### src/rtl/muldiv_iter_pkg.sv
// Shared definitions for the iterative RV32M multiply/divide unit.
// XLEN/RLEN defaults mirror the register-file width (XBUS) and index width (R_MSB+1).
package muldiv_iter_pkg;

    localparam int unsigned MULDIV_XLEN = 32;
    localparam int unsigned MULDIV_RLEN = 5;

    typedef enum logic [2:0] {
        MULDIV_MUL    = 3'd0,
        MULDIV_MULH   = 3'd1,
        MULDIV_MULHSU = 3'd2,
        MULDIV_MULHU  = 3'd3,
        MULDIV_DIV    = 3'd4,
        MULDIV_DIVU   = 3'd5,
        MULDIV_REM    = 3'd6,
        MULDIV_REMU   = 3'd7
    } muldiv_op_e;

    typedef enum logic [1:0] {
        ST_IDLE = 2'd0,
        ST_CALC = 2'd1,
        ST_FIX  = 2'd2,
        ST_WB   = 2'd3
    } muldiv_state_e;

    function automatic logic op_is_div(input muldiv_op_e op);
        return op inside {MULDIV_DIV, MULDIV_DIVU, MULDIV_REM, MULDIV_REMU};
    endfunction

endpackage

### src/rtl/muldiv_iter_if.sv
// Issue/write-back bundle between the pipeline and the multiply/divide unit.
interface muldiv_iter_if #(
    parameter int unsigned XLEN = muldiv_iter_pkg::MULDIV_XLEN,
    parameter int unsigned RLEN = muldiv_iter_pkg::MULDIV_RLEN
);
    logic            start;
    logic [2:0]      op;
    logic [XLEN-1:0] a;
    logic [XLEN-1:0] b;
    logic [RLEN-1:0] rd;
    logic            kill;
    logic            ready;
    logic            busy;
    logic [RLEN-1:0] busy_rd;
    logic            wr_en;
    logic [RLEN-1:0] wr_addr;
    logic [XLEN-1:0] wr_data;

    modport master (
        output start, op, a, b, rd, kill,
        input  ready, busy, busy_rd, wr_en, wr_addr, wr_data
    );

    modport slave (
        input  start, op, a, b, rd, kill,
        output ready, busy, busy_rd, wr_en, wr_addr, wr_data
    );
endinterface

### src/rtl/muldiv_iter_core.sv
// One-bit-per-cycle datapath: shift-add multiply / restoring divide over a shared hi:lo pair.
// hi:lo is the product after XLEN steps; for divide lo is the quotient and hi the remainder.
module muldiv_iter_core
    import muldiv_iter_pkg::*;
#(
    parameter int unsigned XLEN = MULDIV_XLEN
) (
    input  logic            clk,
    input  logic            rst_n,
    input  logic            load,
    input  logic            step,
    input  logic            is_div,
    input  logic [XLEN-1:0] a_mag,
    input  logic [XLEN-1:0] b_mag,
    output logic [XLEN-1:0] hi,
    output logic [XLEN-1:0] lo,
    output logic            cnt_zero_c
);

    localparam int unsigned CW = $clog2(XLEN);

    logic [CW-1:0]   cnt;
    logic [XLEN-1:0] opb;
    logic [XLEN-1:0] addend;
    logic [XLEN:0]   mul_sum;
    logic [XLEN:0]   rem_sh;
    logic [XLEN:0]   rem_diff;
    logic [XLEN-1:0] hi_d;
    logic [XLEN-1:0] lo_d;

    assign cnt_zero_c = (cnt == '0);

    // Next hi:lo for one step; the borrow bit of rem_diff decides restore vs. keep.
    always_comb begin
        addend   = lo[0] ? opb : '0;
        mul_sum  = {1'b0, hi} + {1'b0, addend};
        rem_sh   = {hi, lo[XLEN-1]};
        rem_diff = rem_sh - {1'b0, opb};
        hi_d     = hi;
        lo_d     = lo;
        if (is_div) begin
            if (!rem_diff[XLEN]) begin
                hi_d = rem_diff[XLEN-1:0];
                lo_d = {lo[XLEN-2:0], 1'b1};
            end else begin
                hi_d = rem_sh[XLEN-1:0];
                lo_d = {lo[XLEN-2:0], 1'b0};
            end
        end else begin
            {hi_d, lo_d} = {mul_sum, lo[XLEN-1:1]};
        end
    end

    always_ff @(posedge clk or negedge rst_n) begin
        if (!rst_n) begin
            cnt <= '0;
            opb <= '0;
            hi  <= '0;
            lo  <= '0;
        end else if (load) begin
            cnt <= CW'(XLEN - 1);
            opb <= b_mag;
            hi  <= '0;
            lo  <= a_mag;
        end else if (step) begin
            cnt <= cnt - CW'(1);
            hi  <= hi_d;
            lo  <= lo_d;
        end
    end

endmodule

### src/rtl/muldiv_iter.sv
// Iterative RV32M multiply/divide unit with register-file shaped write-back.
// Define MULDIV_EARLY_OUT_EN to let special cases and rd=0 skip the CALC phase.
module muldiv_iter
    import muldiv_iter_pkg::*;
#(
    parameter int unsigned XLEN = MULDIV_XLEN,
    parameter int unsigned RLEN = MULDIV_RLEN
) (
    input  logic         clk,
    input  logic         rst_n,
    muldiv_iter_if.slave bus
);

    localparam logic [XLEN-1:0] XMIN = {1'b1, {(XLEN-1){1'b0}}};

    muldiv_state_e   state, state_d;
    muldiv_op_e      op_in, op_q;
    logic            accept, early, core_done;
    logic            a_neg, b_neg, a_sgn, b_sgn, neg_in;
    logic [XLEN-1:0] a_mag, b_mag;
    logic            div_zero, div_ovf, mul_zero, spec_vld_in;
    logic [XLEN-1:0] spec_res_in;
    logic [RLEN-1:0] rd_q;
    logic            neg_q, spec_vld_q;
    logic [XLEN-1:0] spec_res_q, res_q, fix_res;
    logic [XLEN-1:0] core_hi, core_lo;
    logic [2*XLEN-1:0] prod, prod_fix;
    logic            ready_d, busy_d, wr_en_d;
    logic [RLEN-1:0] busy_rd_d, wr_addr_d;
    logic [XLEN-1:0] wr_data_d;

    assign op_in  = muldiv_op_e'(bus.op);
    assign accept = (state == ST_IDLE) && bus.start && !bus.kill;

    // Operand magnitudes, result sign and special-case results evaluated at accept.
    always_comb begin
        a_neg = bus.a[XLEN-1];
        b_neg = bus.b[XLEN-1];
        a_sgn = op_in inside {MULDIV_MULH, MULDIV_MULHSU, MULDIV_DIV, MULDIV_REM};
        b_sgn = op_in inside {MULDIV_MULH, MULDIV_DIV, MULDIV_REM};
        a_mag = (a_sgn && a_neg) ? -bus.a : bus.a;
        b_mag = (b_sgn && b_neg) ? -bus.b : bus.b;
        case (op_in)
            MULDIV_MULH, MULDIV_DIV:   neg_in = a_neg ^ b_neg;
            MULDIV_MULHSU, MULDIV_REM: neg_in = a_neg;
            default:                   neg_in = 1'b0;
        endcase
        div_zero    = op_is_div(op_in) && (bus.b == '0);
        div_ovf     = (op_in inside {MULDIV_DIV, MULDIV_REM}) && (bus.a == XMIN) && (bus.b == '1);
        mul_zero    = !op_is_div(op_in) && ((bus.a == '0) || (bus.b == '0));
        spec_vld_in = div_zero || div_ovf || mul_zero;
        spec_res_in = '0;
        if (div_zero) begin
            spec_res_in = bus.op[1] ? bus.a : '1;
        end else if (div_ovf) begin
            spec_res_in = bus.op[1] ? '0 : XMIN;
        end
`ifdef MULDIV_EARLY_OUT_EN
        early = spec_vld_in || (bus.rd == '0);
`else
        early = 1'b0;
`endif
    end

    always_ff @(posedge clk or negedge rst_n) begin
        if (!rst_n) begin
            op_q       <= MULDIV_MUL;
            rd_q       <= '0;
            neg_q      <= 1'b0;
            spec_vld_q <= 1'b0;
            spec_res_q <= '0;
        end else if (accept) begin
            op_q       <= op_in;
            rd_q       <= bus.rd;
            neg_q      <= neg_in;
            spec_vld_q <= spec_vld_in;
            spec_res_q <= spec_res_in;
        end
    end

    muldiv_iter_core #(.XLEN(XLEN)) u_core (
        .clk        (clk),
        .rst_n      (rst_n),
        .load       (accept),
        .step       (state == ST_CALC),
        .is_div     (op_is_div(op_q)),
        .a_mag      (a_mag),
        .b_mag      (b_mag),
        .hi         (core_hi),
        .lo         (core_lo),
        .cnt_zero_c (core_done)
    );

    // Sign fix-up and result selection; the product is negated as a whole before taking a half.
    always_comb begin
        prod     = {core_hi, core_lo};
        prod_fix = neg_q ? -prod : prod;
        case (op_q)
            MULDIV_MUL:                              fix_res = prod_fix[XLEN-1:0];
            MULDIV_MULH, MULDIV_MULHSU, MULDIV_MULHU: fix_res = prod_fix[2*XLEN-1:XLEN];
            MULDIV_DIV, MULDIV_DIVU:                 fix_res = neg_q ? -core_lo : core_lo;
            default:                                 fix_res = neg_q ? -core_hi : core_hi;
        endcase
        if (spec_vld_q) begin
            fix_res = spec_res_q;
        end
    end

    always_ff @(posedge clk or negedge rst_n) begin
        if (!rst_n) begin
            res_q <= '0;
        end else if (state == ST_FIX) begin
            res_q <= fix_res;
        end
    end

    always_ff @(posedge clk or negedge rst_n) begin
        if (!rst_n) begin
            state <= ST_IDLE;
        end else begin
            state <= state_d;
        end
    end

    // kill overrides every transition, including the WB exit.
    always_comb begin
        state_d = state;
        case (state)
            ST_IDLE: if (accept) state_d = early ? ST_FIX : ST_CALC;
            ST_CALC: if (core_done) state_d = ST_FIX;
            ST_FIX:  state_d = ST_WB;
            ST_WB:   state_d = ST_IDLE;
            default: state_d = ST_IDLE;
        endcase
        if (bus.kill) begin
            state_d = ST_IDLE;
        end
    end

    always_comb begin
        ready_d   = (state_d == ST_IDLE);
        busy_d    = (state_d != ST_IDLE);
        busy_rd_d = '0;
        if (state_d != ST_IDLE) begin
            busy_rd_d = (state == ST_IDLE) ? bus.rd : rd_q;
        end
        wr_en_d   = (state == ST_WB) && !bus.kill && (rd_q != '0);
        wr_addr_d = wr_en_d ? rd_q  : bus.wr_addr;
        wr_data_d = wr_en_d ? res_q : bus.wr_data;
    end

    always_ff @(posedge clk or negedge rst_n) begin
        if (!rst_n) begin
            bus.ready   <= 1'b1;
            bus.busy    <= 1'b0;
            bus.busy_rd <= '0;
            bus.wr_en   <= 1'b0;
            bus.wr_addr <= '0;
            bus.wr_data <= '0;
        end else begin
            bus.ready   <= ready_d;
            bus.busy    <= busy_d;
            bus.busy_rd <= busy_rd_d;
            bus.wr_en   <= wr_en_d;
            bus.wr_addr <= wr_addr_d;
            bus.wr_data <= wr_data_d;
        end
    end

endmodule
### src/flat_wrapper.sv
// flat-port wrapper written by rule: the top's interface ports become plain ports
module muldiv_iter_flat import muldiv_iter_pkg::*;
#(
    parameter int unsigned XLEN = MULDIV_XLEN,
    parameter int unsigned RLEN = MULDIV_RLEN
)
  (clk, rst_n, bus_start, bus_op, bus_a, bus_b, bus_rd, bus_kill, bus_ready, bus_busy, bus_busy_rd, bus_wr_en, bus_wr_addr, bus_wr_data);
  muldiv_iter_if #(.XLEN(XLEN), .RLEN(RLEN)) bus_i ();
  input  logic clk;
  input  logic rst_n;
  input wire logic [$bits(bus_i.start)-1:0] bus_start;
  input wire logic [$bits(bus_i.op)-1:0] bus_op;
  input wire logic [$bits(bus_i.a)-1:0] bus_a;
  input wire logic [$bits(bus_i.b)-1:0] bus_b;
  input wire logic [$bits(bus_i.rd)-1:0] bus_rd;
  input wire logic [$bits(bus_i.kill)-1:0] bus_kill;
  output wire logic [$bits(bus_i.ready)-1:0] bus_ready;
  output wire logic [$bits(bus_i.busy)-1:0] bus_busy;
  output wire logic [$bits(bus_i.busy_rd)-1:0] bus_busy_rd;
  output wire logic [$bits(bus_i.wr_en)-1:0] bus_wr_en;
  output wire logic [$bits(bus_i.wr_addr)-1:0] bus_wr_addr;
  output wire logic [$bits(bus_i.wr_data)-1:0] bus_wr_data;
  assign bus_i.start = bus_start;
  assign bus_i.op = bus_op;
  assign bus_i.a = bus_a;
  assign bus_i.b = bus_b;
  assign bus_i.rd = bus_rd;
  assign bus_i.kill = bus_kill;
  assign bus_ready = bus_i.ready;
  assign bus_busy = bus_i.busy;
  assign bus_busy_rd = bus_i.busy_rd;
  assign bus_wr_en = bus_i.wr_en;
  assign bus_wr_addr = bus_i.wr_addr;
  assign bus_wr_data = bus_i.wr_data;
  muldiv_iter #(.XLEN(XLEN), .RLEN(RLEN)) u_core (.clk(clk), .rst_n(rst_n), .bus(bus_i));
endmodule
### config.mk
export PLATFORM = asap7
export DESIGN_NAME = muldiv_iter_flat
export DESIGN_NICKNAME = d
export VERILOG_FILES = /design/src/rtl/muldiv_iter_pkg.sv /design/src/rtl/muldiv_iter_if.sv /design/src/rtl/muldiv_iter_core.sv /design/src/rtl/muldiv_iter.sv /design/src/flat_wrapper.sv
export SDC_FILE = /design/constraint.sdc
export NUM_CORES = 1
export LEC_CHECK = 0
export BUFFER_PORTS_ARGS = -buffer_cell BUFx2_ASAP7_75t_R
export CAP_MARGIN = 25
export CORE_MARGIN = 1.2
export CORE_UTILIZATION = 25
export CORNER = TC
export DETAILED_ROUTE_END_ITERATION = 8
export SLEW_MARGIN = 30
export SYNTH_ARGS = -nofsm -noshare
export SYNTH_HDL_FRONTEND = slang
export SYNTH_SLANG_ARGS = --single-unit
### constraint.sdc
# times in ps, capacitances in fF
create_clock -name clk -period 760 [get_ports clk]
set_input_delay 76 -clock clk [delete_from_list [all_inputs] [get_ports clk]]
set_output_delay 76 -clock clk [all_outputs]
set_load 2 [all_outputs]
==> impl_metrics.toml, run 1 <==
[grt]
grt_pass1_vias = 21100
grt_pass1_wl_um = 12900
grt_max_degree = 94
globalRoutem4Util_pct = 1.49
grt.m3_usage_pct = 14.8
grt_usage_pct = 7.22
m2_usage_pct = 17.7
grt_overflow_total = 0
top_usage_layer = "M2"

[synthesis]
async_flop_share_pct = 100
syn_area_um2 = 314
synth_cells = 2477
ys_ff_latch = 222
syn_area_per_cell_um2 = 0.127
synth_ff_type = "DFFASRHQNx1"
ys_seq_area_share_pct = 26.8
synth_cell_type_count = 42
ys_warn_count = 1

[sta]
period_share_pct = 78.1
slew_viol_final = 0
min_period_ps = 594
finalSetupTns_ps = 0
setup_viol = 0
final.setup.worst_slack_ps = 166
fmax_mhz = 1680
slew_headroom_pct = 9.62
hold_viol = 0
fin_skew_ps = 9.74
rsz0062_at_grt = "no"
tightest_slew_ps = 289

[cts]
clock_latency_ps = 91
clk_pin_slew_worst_paths_ps = 16
cts_max_level = 1
root_buffer = "BUFx8"
cts_inserted_buffers = 16
clock-sinks = 222
cts_resized = 0
cts_tree = "built"
clk_path_buf_depth = 3

[die]
start_util_pct = 25.3
rows = 130
die_y_um = 37.8
die_area_um2 = 1430
io_pins = 121
core_um2 = 1240
die_x_um = 37.8

[setup_path]
crit_buf_inv = 2
path_class = "in2reg"
cp.required_ps = 823
crit_family = "simple AND/OR/NAND/NOR gates"
cp_common_cell = "OR5x1"
slowest_stage = "OR5x1"
path_cells = "BUFx2 > OR5x1 > OR5x1 > OR5x1 > OR4x1 > OR3x1 > OR5x1 > OR3x1 > OR4x1 > BUFx6f > AO21x1 > OAI21x1"
end_kind = "flip-flop"
path_max_fanout = 32
worstPathArrival_ps = 657
cp-start-kind = "primary input"
slowest_delay_ps = 64

[layout]
antenna_cells = 0
final_common_cell = "AO21x1"
fill_cells = 5751
seq_area_um2 = 84.2
mostFrequentLayoutCells = "AO21x1 (233), XNOR2x2 (230), DFFASRHQNx1 (222), TIEHIx1 (222), INVx1 (215)"
nNetsFinal = 2775
multi_input_area_um2 = 206
drive_gt1_share_pct = 38.8
areaGrowthSynthToFinish_pct = 8.41

[power]
p_leak_nw = 255
p_per_area_nw_per_um2 = 6690
vdd_drop_max_v = 0.00267

[placement]
hpwl_um = 6810
post-place-ws_ps = 84.2
io_buffers = 120
routabilityCongestion = 0.597

[job]
cap_viol_max_count = 0

[routing]
vias = 24900
postRouteAntennaNets = 0
drt_pass1_iterations = 5
wire_per_inst_um = 2.98
wl_um = 9030
avgViaCountPerCell = 8.20
drt-initial-drc-count = 581
drcViolationCount = 0

[hold_path]
hp-class = "in2reg"

[status]
status = "complete, no violations"
[cells by family after synthesis]
logic type                 synth area share [%]
AOI/OAI and AO/OA                          28.7
other                                    0.0139
buffers and inverters                      7.46
xor gates and xnor gates                   14.4
DFF                                        26.8
and+or+nand+nor                            21.1
adders and majority gates                  1.51
[worst reg2reg max path: cells and delay by family (launching register included)]
family                    cells  stage delay, ps
AOI/OAI and AO/OA             7             211
xor gates and xnor gates      1              35
buffers and inverters         3             201
DFF                           1              65
and+or+nand+nor               1              30
[metrics by stage]
| stage | std cells | power (mW) | hold WS, ps | utilization, % | instance area, um2 |
|---|---|---|---|---|---|
| global route | 3033 | 2.35 | 2.15 | 27.4 | 340 |
| global placement | 2998 | 1.95 | 56.0 | 26.8 | 332 |
| finish | 3033 | 2.28 | 10.3 | 27.4 | 340 |
| detailed placement | 2998 | 1.96 | 55.7 | 26.8 | 332 |
| CTS | 3027 | 2.27 | 1.34 | 27.3 | 339 |
| floorplan | 2698 | 1.76 | 49.3 | - | 324 |
[state kept, by name, indices dropped and copies added, names as in the netlist, 2 cells and up]
name / cells
u_core.u_core.opb: 32
u_core.bus.wr_addr: 5
u_core.state: 2
u_core.u_core.lo: 32
u_core.bus.wr_data: 32
u_core.spec_res_q: 32
u_core.rd_q: 5
u_core.u_core.cnt: 5
u_core.bus.busy_rd: 5
u_core.res_q: 32
u_core.u_core.hi: 32
u_core.op_q: 3
[cell usage after synthesis (8+ instances only)]
| cell type | count | area share, % |
|---|---|---|
| AOI21x1 | 72 | 2.7 |
| MAJx2 | 33 | 1.4 |
| XNOR2x2 | 230 | 12 |
| OAI21x1 | 41 | 1.5 |
| OR2x2 | 59 | 1.6 |
| AND2x2 | 175 | 4.9 |
| OR5x1 | 8 | 0.30 |
| INVx1 | 217 | 3.0 |
| AND3x1 | 78 | 2.2 |
| AO22x1 | 17 | 0.71 |
| AO31x2 | 8 | 0.59 |
| OR4x1 | 18 | 0.59 |
| AO32x1 | 56 | 2.1 |
| NOR2x1 | 76 | 2.1 |
| OA21x2 | 167 | 5.4 |
| AND5x1 | 17 | 0.63 |
| AOI22x1 | 8 | 0.37 |
| XOR2x2 | 52 | 2.7 |
| OAI22x1 | 11 | 0.51 |
| OA22x2 | 9 | 0.42 |
| AOI211x1 | 14 | 0.78 |
| AND4x1 | 61 | 2.0 |
| AO222x2 | 8 | 0.45 |
| DFFASRHQNx1 | 222 | 27 |
| BUFx2 | 182 | 4.2 |
| OR3x1 | 101 | 2.8 |
| NAND2x1 | 133 | 3.7 |
| AO21x1 | 233 | 6.5 |
| AO21x2 | 10 | 0.33 |
| OA211x2 | 87 | 3.2 |
| AO221x1 | 45 | 2.1 |
[power breakdown]
group	switching, mW	total (mW)	internal [mW]	leakage [nW]
Sequential	0.127	0.466	0.339	36.6
Combinational	0.716	1.50	0.786	209
Clock	0.150	0.309	0.159	9.74
Total	0.993	2.28	1.28	255
[cell type report]
cell class,instances,share of cell area (%)
tie,222,2.85
timing repair buffer,169,4.15
clock buffer,20,1.61
tap,326,2.79
sequential,222,24.7
multi-input combinational,1849,60.6
inverter,217,2.80
clock inverter,8,0.454
[repair_timing]
| action | in CTS | in global routing |
|---|---|---|
| endpoints found under the hold margin | 1 | 35 |
| hold buffers | 1 | 3 |
| setup buffers | 0 | 0 |
[path summary, 6_finish.rpt]
check / startpoint / endpoint / slack (ps) / cells after the start
max reg2reg: u_core.u_core.lo[0] / u_core.u_core.hi[26] / 194 / 12
min: bus_rd[1] / u_core.rd_q[1] / 10 / 2
max in group asynchronous: rst_n / u_core.u_core.opb[28] / 578 / 5
min reg2reg: u_core.spec_res_q[8] / u_core.spec_res_q[8] / 55 / 1
min in group asynchronous: rst_n / u_core.bus.wr_data[0] / 18 / 3
max: bus_b[3] / u_core.spec_res_q[29] / 166 / 12
[routing by layer]
metal / wire length [um] / share of wire (%) / up-vias
M1: - / - / 8901
M2: 3630 / 40 / 14400
M3: 4410 / 49 / 1468
M4: 806 / 8.9 / 126
M5: 185 / 2.0 / 0
M6: 0 / 0 / 0
M7: 0 / 0 / -
No activity file was read; power rests on OpenSTA's default activity.
==> run 2: changes to the inputs <==
Settings changed: ABC_AREA from default to 1.
Clock period 760 ps to 510 ps, I/O delays scaled along.
==> run 2 against run 1 <==
Compared with the run above: critical path type is now reg2reg; area after synthesis is 14% higher; largest power group unchanged; hold slack worse by 8.8 ps; utilization is 0.15 points higher; sequential share of layout area is 3.2 points lower; die area is 13% higher; combinational power is 79% higher.
==> impl_metrics.toml, run 2 <==
[routing]
wl_m2_um = 4200
wl_m4_um = 1000
wire_per_inst_um = 2.82
avgViaCountPerCell = 7.47
wl_um = 10600
drt_pass1_iterations = 5
wl_m3_um = 5170
postRouteAntennaNets = 0
vias = 28000
drt-initial-drc-count = 485
drcViolationCount = 0

[placement]
hpwl_um = 8660
io_buffers = 120
routabilityCongestion = 0.607

[synthesis]
synth_most_common_cell = "NAND2x1"
syn_area_per_cell_um2 = 0.117
syn_area_um2 = 358
ys_seq_area_share_pct = 23.5
synth_cell_type_count = 42
ys_top_cells_by_area = "DFFASRHQNx1 (23%), NAND2x1 (9.6%), OAI21x1 (9.6%), NOR2x1 (9.5%), XOR2x2 (7.8%)"
synth_top_area_share_pct = 23.5
synth_top_area_cell = "DFFASRHQNx1"
synth_cells = 3062
ys_ff_latch = 222
ys_warn_count = 1
synth_ff_type = "DFFASRHQNx1"
yosys-top-cells-count = "NAND2x1 (394), NOR2x1 (387), INVx1 (336)"
async_flop_share_pct = 100

[setup_path]
path_cells = "BUFx6f > NOR2x1 > XOR2x2 > NAND2x1 > INVx1 > NAND2x1 > NOR2x1 > OAI21x1 > AOI21x1 > NOR2x1 > AND2x2 > NOR2x1 > AOI21x1 > OAI21x1"
crit_family = "simple AND/OR/NAND/NOR gates"
cp.required_ps = 573
slowest_stage = "DFFASRHQNx1"
crit_buf_inv = 2
path_max_fanout = 44
path_class = "reg2reg"
slowest_delay_ps = 83
cp_common_cell = "NOR2x1"
worstPathArrival_ps = 560
end_kind = "flip-flop"
cp-start-kind = "flip-flop"

[sta]
slew_viol_final = 0
fin_skew_ps = 12.7
whs_ps = 1.49
min_period_ps = 498
hold_viol = 0
rsz0062_at_grt = "yes"
finalSetupTns_ps = 0
slew_headroom_pct = 30.3
tightest_slew_ps = 223
fmax_mhz = 2010
setup_viol = 0
period_share_pct = 97.6

[die]
die_y_um = 40.3
core_um2 = 1420
die_area_um2 = 1620
io_pins = 121
rows = 139
die_x_um = 40.3
start_util_pct = 25.3

[grt]
grt_usage_pct = 7.62
grt_overflow_total = 0
grt_max_degree = 59
grt_pass1_vias = 24300
grt_pass1_wl_um = 15300

[cts]
cts_setup_buffers = 0
root_buffer = "BUFx8"
cts_resized = 0
clk_path_buf_depth = 3
clock_latency_ps = 92
clock-sinks = 222
cts_tree = "built"
cts_max_level = 1
cts_inserted_buffers = 16
clk_pin_slew_worst_paths_ps = 24

[hold_path]
hp-class = "in2reg"

[layout]
post-route-util_pct = 27.6
drive_gt1_share_pct = 23.3
final_common_cell = "NAND2x1"
antenna_cells = 0
areaGrowthSynthToFinish_pct = 9.15
mostFrequentLayoutCells = "NAND2x1 (394), NOR2x1 (387), INVx1 (332)"
nNetsFinal = 3467

[power]
comb_power_share_pct = 71.1
switching_share_pct = 53.0
p_seq_share_pct = 16.7
p_per_area_nw_per_um2 = 9660
clkPwrFrac_pct = 12.2
p_leak_nw = 290
p_int_mw = 1.77
vdd_drop_max_v = 0.00426
p_sw_mw = 2.00
total_power_mw = 3.78

[status]
status = "complete, no violations"

[job]
cap_viol_max_count = 0
-- run 2: worst reg2reg max path, delay by kind of cell, from the launching register on --
kind | cells | stage delay, ps
AOI/OAI and AO/OA | 4 | 72
DFF | 1 | 83
and+or+nand+nor | 7 | 211
xor gates and xnor gates | 1 | 52
buffers and inverters | 2 | 54
-- run 2: stage by stage --
step | instances | setup WS [ps] | cell area [um2]
after floorplan | 3283 | 70.2 | 368
after global placement | 3665 | 46.0 | 380
after CTS | 3745 | 44.5 | 391
final | 3746 | 12.2 | 391
after global routing | 3746 | -2.24 | 391
after detailed placement | 3665 | 41.3 | 380
-- run 2: cells by family after synthesis --
logic type,Yosys count,share of synthesized area [%]
flip-flops,222,23.5
XOR/XNOR,205,9.19
AO/OA/AOI/OAI,940,28.6
AND/OR/NAND/NOR,1163,29.8
other,1,0.0122
buffers and inverters,529,8.73
adder cells (fa/ha/maj),2,0.114
-- run 2: per-layer routing --
layer	part of all wire, %	GRT usage (%)	up-vias
M4	9.5	1.49	140
M3	49	15.7	1567
M5	2.0	0.897	0
M1	-	-	10300
M6	0	0	0
M2	40	18.7	15900
M7	0	0	-
-- run 2: cell type report --
class | count | area, um2
well taps | 348 | 10.1
clock buffers | 21 | 5.74
multi-input cells | 2310 | 243
fillers | 6477 | 1030
clock inverters | 6 | 1.04
inverters | 359 | 16.1
repair buffers | 258 | 21.3
flip-flops and latches | 222 | 84.2
tie cells | 222 | 9.71
-- run 2: worst paths after layout --
path	start	end	slack, ps	cells past startpoint
min in group asynchronous	rst_n	u_core.u_core.lo[16]	5	4
max in group asynchronous	rst_n	u_core.bus.ready	372	4
worst min-delay path	bus_b[31]	u_core.u_core.opb[31]	1	3
worst max-delay path	u_core.u_core.lo[0]	u_core.u_core.hi[21]	12	14
worst max register to register	u_core.u_core.lo[0]	u_core.u_core.hi[21]	12	14
worst min register to register	u_core.res_q[0]	u_core.res_q[0]	60	1
-- run 2: power by group through the flow --
stage	registers, mW	clock network, mW	logic, mW
2_1_floorplan	0.538	0	2.40
3_5_place_dp	0.638	0	2.66
6_report	0.631	0.460	2.69
5_1_grt	0.637	0.479	2.79
3_3_place_gp	0.639	0	2.65
4_1_cts	0.630	0.462	2.67
-- run 2: what timing repair did --
item                                    4_1_cts  5_1_grt
hold endpoints to repair                     86        0
endpoints found under the setup margin        0        3
hold buffers                                 53        0
==> run 3: changes to the inputs <==
Settings changed: CELL_PAD_IN_SITES_DETAIL_PLACEMENT from default to 2, CELL_PAD_IN_SITES_GLOBAL_PLACEMENT from default to 2, PLACE_DENSITY_LB_ADDON from default to 0.1.
==> run 3 against run 2 <==
Compared with the run above: first-iteration DRC count decreased by 26%; hold slack improved by 5.3 ps; count of clock-buffer cells in the layout increased by 1; via count increased by 3.5%; setup slack got worse by 11 ps; critical path depth decreased by 2; clock skew increased by 0.51 ps; combinational power increased by 4%; routed wire length increased by 29%; design area increased by 2.0%.
==> impl_metrics.toml, run 3 (synthesis results as in run 2) <==
[status]
status = "complete, no violations"

[sta]
period_share_pct = 99.8
fmax_mhz = 1970
final.setup.worst_slack_ps = 1.18
rsz0062_at_grt = "yes"
slew_viol_final = 0
min_period_ps = 509
hold_viol = 0
finalSetupTns_ps = 0
tightest_slew_ps = 208
slew_headroom_pct = 35.0
setup_viol = 0
fin_skew_ps = 13.2

[grt]
grt_max_degree = 67
grt_pass1_wl_um = 19100
grt_overflow_total = 0
grt_pass1_vias = 27000
grt_usage_pct = 9.91

[cts]
cts_max_level = 1
clk_pin_slew_worst_paths_ps = 17
clk_path_buf_depth = 3
clock_latency_ps = 99
cts_inserted_buffers = 18
cts_tree = "built"
clock-sinks = 222
root_buffer = "BUFx8"
cts_setup_buffers = 0

[setup_path]
cp.required_ps = 581
slowest_delay_ps = 75
end_kind = "flip-flop"
cp_common_cell = "NOR2x1"
slowest_stage = "DFFASRHQNx1"
path_max_fanout = 45
path_class = "reg2reg"
path_cells = "BUFx10 > NOR2x1 > XOR2x2 > NOR2x1 > NAND2x1 > NOR2x1 > OAI21x1 > AOI21x1 > AND2x2 > NOR2x1 > AOI21x1 > OAI21x1"
worstPathArrival_ps = 580
cp-start-kind = "flip-flop"
regToRegSetupSlack_ps = 1
r2r_cells = 12

[power]
p_per_area_nw_per_um2 = 9840
p_leak_nw = 300
vdd_drop_max_v = 0.00289

[die]
io_pins = 121
die_area_um2 = 1620
die_x_um = 40.3
start_util_pct = 25.3
rows = 139
die_y_um = 40.3
core_um2 = 1420

[layout]
mostFrequentLayoutCells = "NAND2x1 (394), NOR2x1 (387), INVx1 (332)"
final_common_cell = "NAND2x1"
nNetsFinal = 3552
fin_area_um2 = 399
drive_gt1_share_pct = 25.2
areaGrowthSynthToFinish_pct = 11.4
antenna_cells = 0

[placement]
routabilityCongestion = 0.596
place_area_um2 = 383
post-place-ws_ps = 33.4
hpwl_um = 11300
io_buffers = 120

[hold_path]
hp-class = "in2async"

[routing]
drcViolationCount = 0
postRouteAntennaNets = 0
wl_um = 13600
drt-initial-drc-count = 359
avgViaCountPerCell = 7.56
vias = 29000
drt_pass1_iterations = 4
wire_per_inst_um = 3.56

[job]
cap_viol_max_count = 0
[run 3: metal layers]
layer / vias up / wire length [um] / global-route usage (%)
M1: 10500 / - / -
M2: 17400 / 6210 / 24.9
M3: 916 / 6630 / 20.4
M4: 111 / 637 / 1.76
M5: 0 / 173 / 0.878
M6: 0 / 0 / 0
M7: - / 0 / 0
[run 3: final cells by class]
| cell class | instances | area [um2] |
|---|---|---|
| Clock buffer | 22 | 5.99 |
| Clock inverter | 10 | 2.10 |
| Fill cell | 7831 | 1020 |
| Inverter | 359 | 16.1 |
| Multi-Input combinational cell | 2310 | 243 |
| Sequential cell | 222 | 84.2 |
| Tap cell | 348 | 10.1 |
| Tie cell | 222 | 9.71 |
| Timing Repair Buffer | 341 | 28.0 |
[run 3: timing repair]
action,4_1_cts,5_1_grt
endpoints found under the setup margin,0,1
hold endpoints to repair,155,0
hold buffers,103,0
[run 3: metrics by stage]
stage	cells	power, mW	util [%]	hold WS, ps
global placement	3698	3.42	27.0	62.8
detailed placement	3698	3.43	27.0	61.8
global route	3834	4.11	28.1	3.62
floorplan	3283	2.93	-	24.3
finish	3834	3.93	28.1	6.76
CTS	3833	3.96	28.1	0.0377
[run 3: path summary, 6_finish.rpt]
check                                          from                    to
min in group clk                           bus_a[0]  u_core.spec_res_q[0]
worst max register to register  u_core.u_core.lo[0]  u_core.u_core.hi[28]
worst min register to register      u_core.res_q[2]       u_core.res_q[2]
worst max-delay path            u_core.u_core.lo[0]  u_core.u_core.hi[28]
max in group asynchronous                     rst_n     u_core.spec_vld_q
worst min-delay path                          rst_n       u_core.res_q[9]
[run 3: critical path, delay by kind of cell (launching register included)]
kind / cells / cell delay, ps
simple gates: 6 / 194
xor+xnor: 1 / 59
flops: 1 / 75
buf+inv: 1 / 41
compound gates: 4 / 69
[run 3: report_power, final]
| group | leakage [nW] | internal, mW | switching (mW) |
|---|---|---|---|
| Combinational | 255 | 1.09 | 1.71 |
| Clock | 10.8 | 0.260 | 0.243 |
| Sequential | 34.6 | 0.471 | 0.154 |
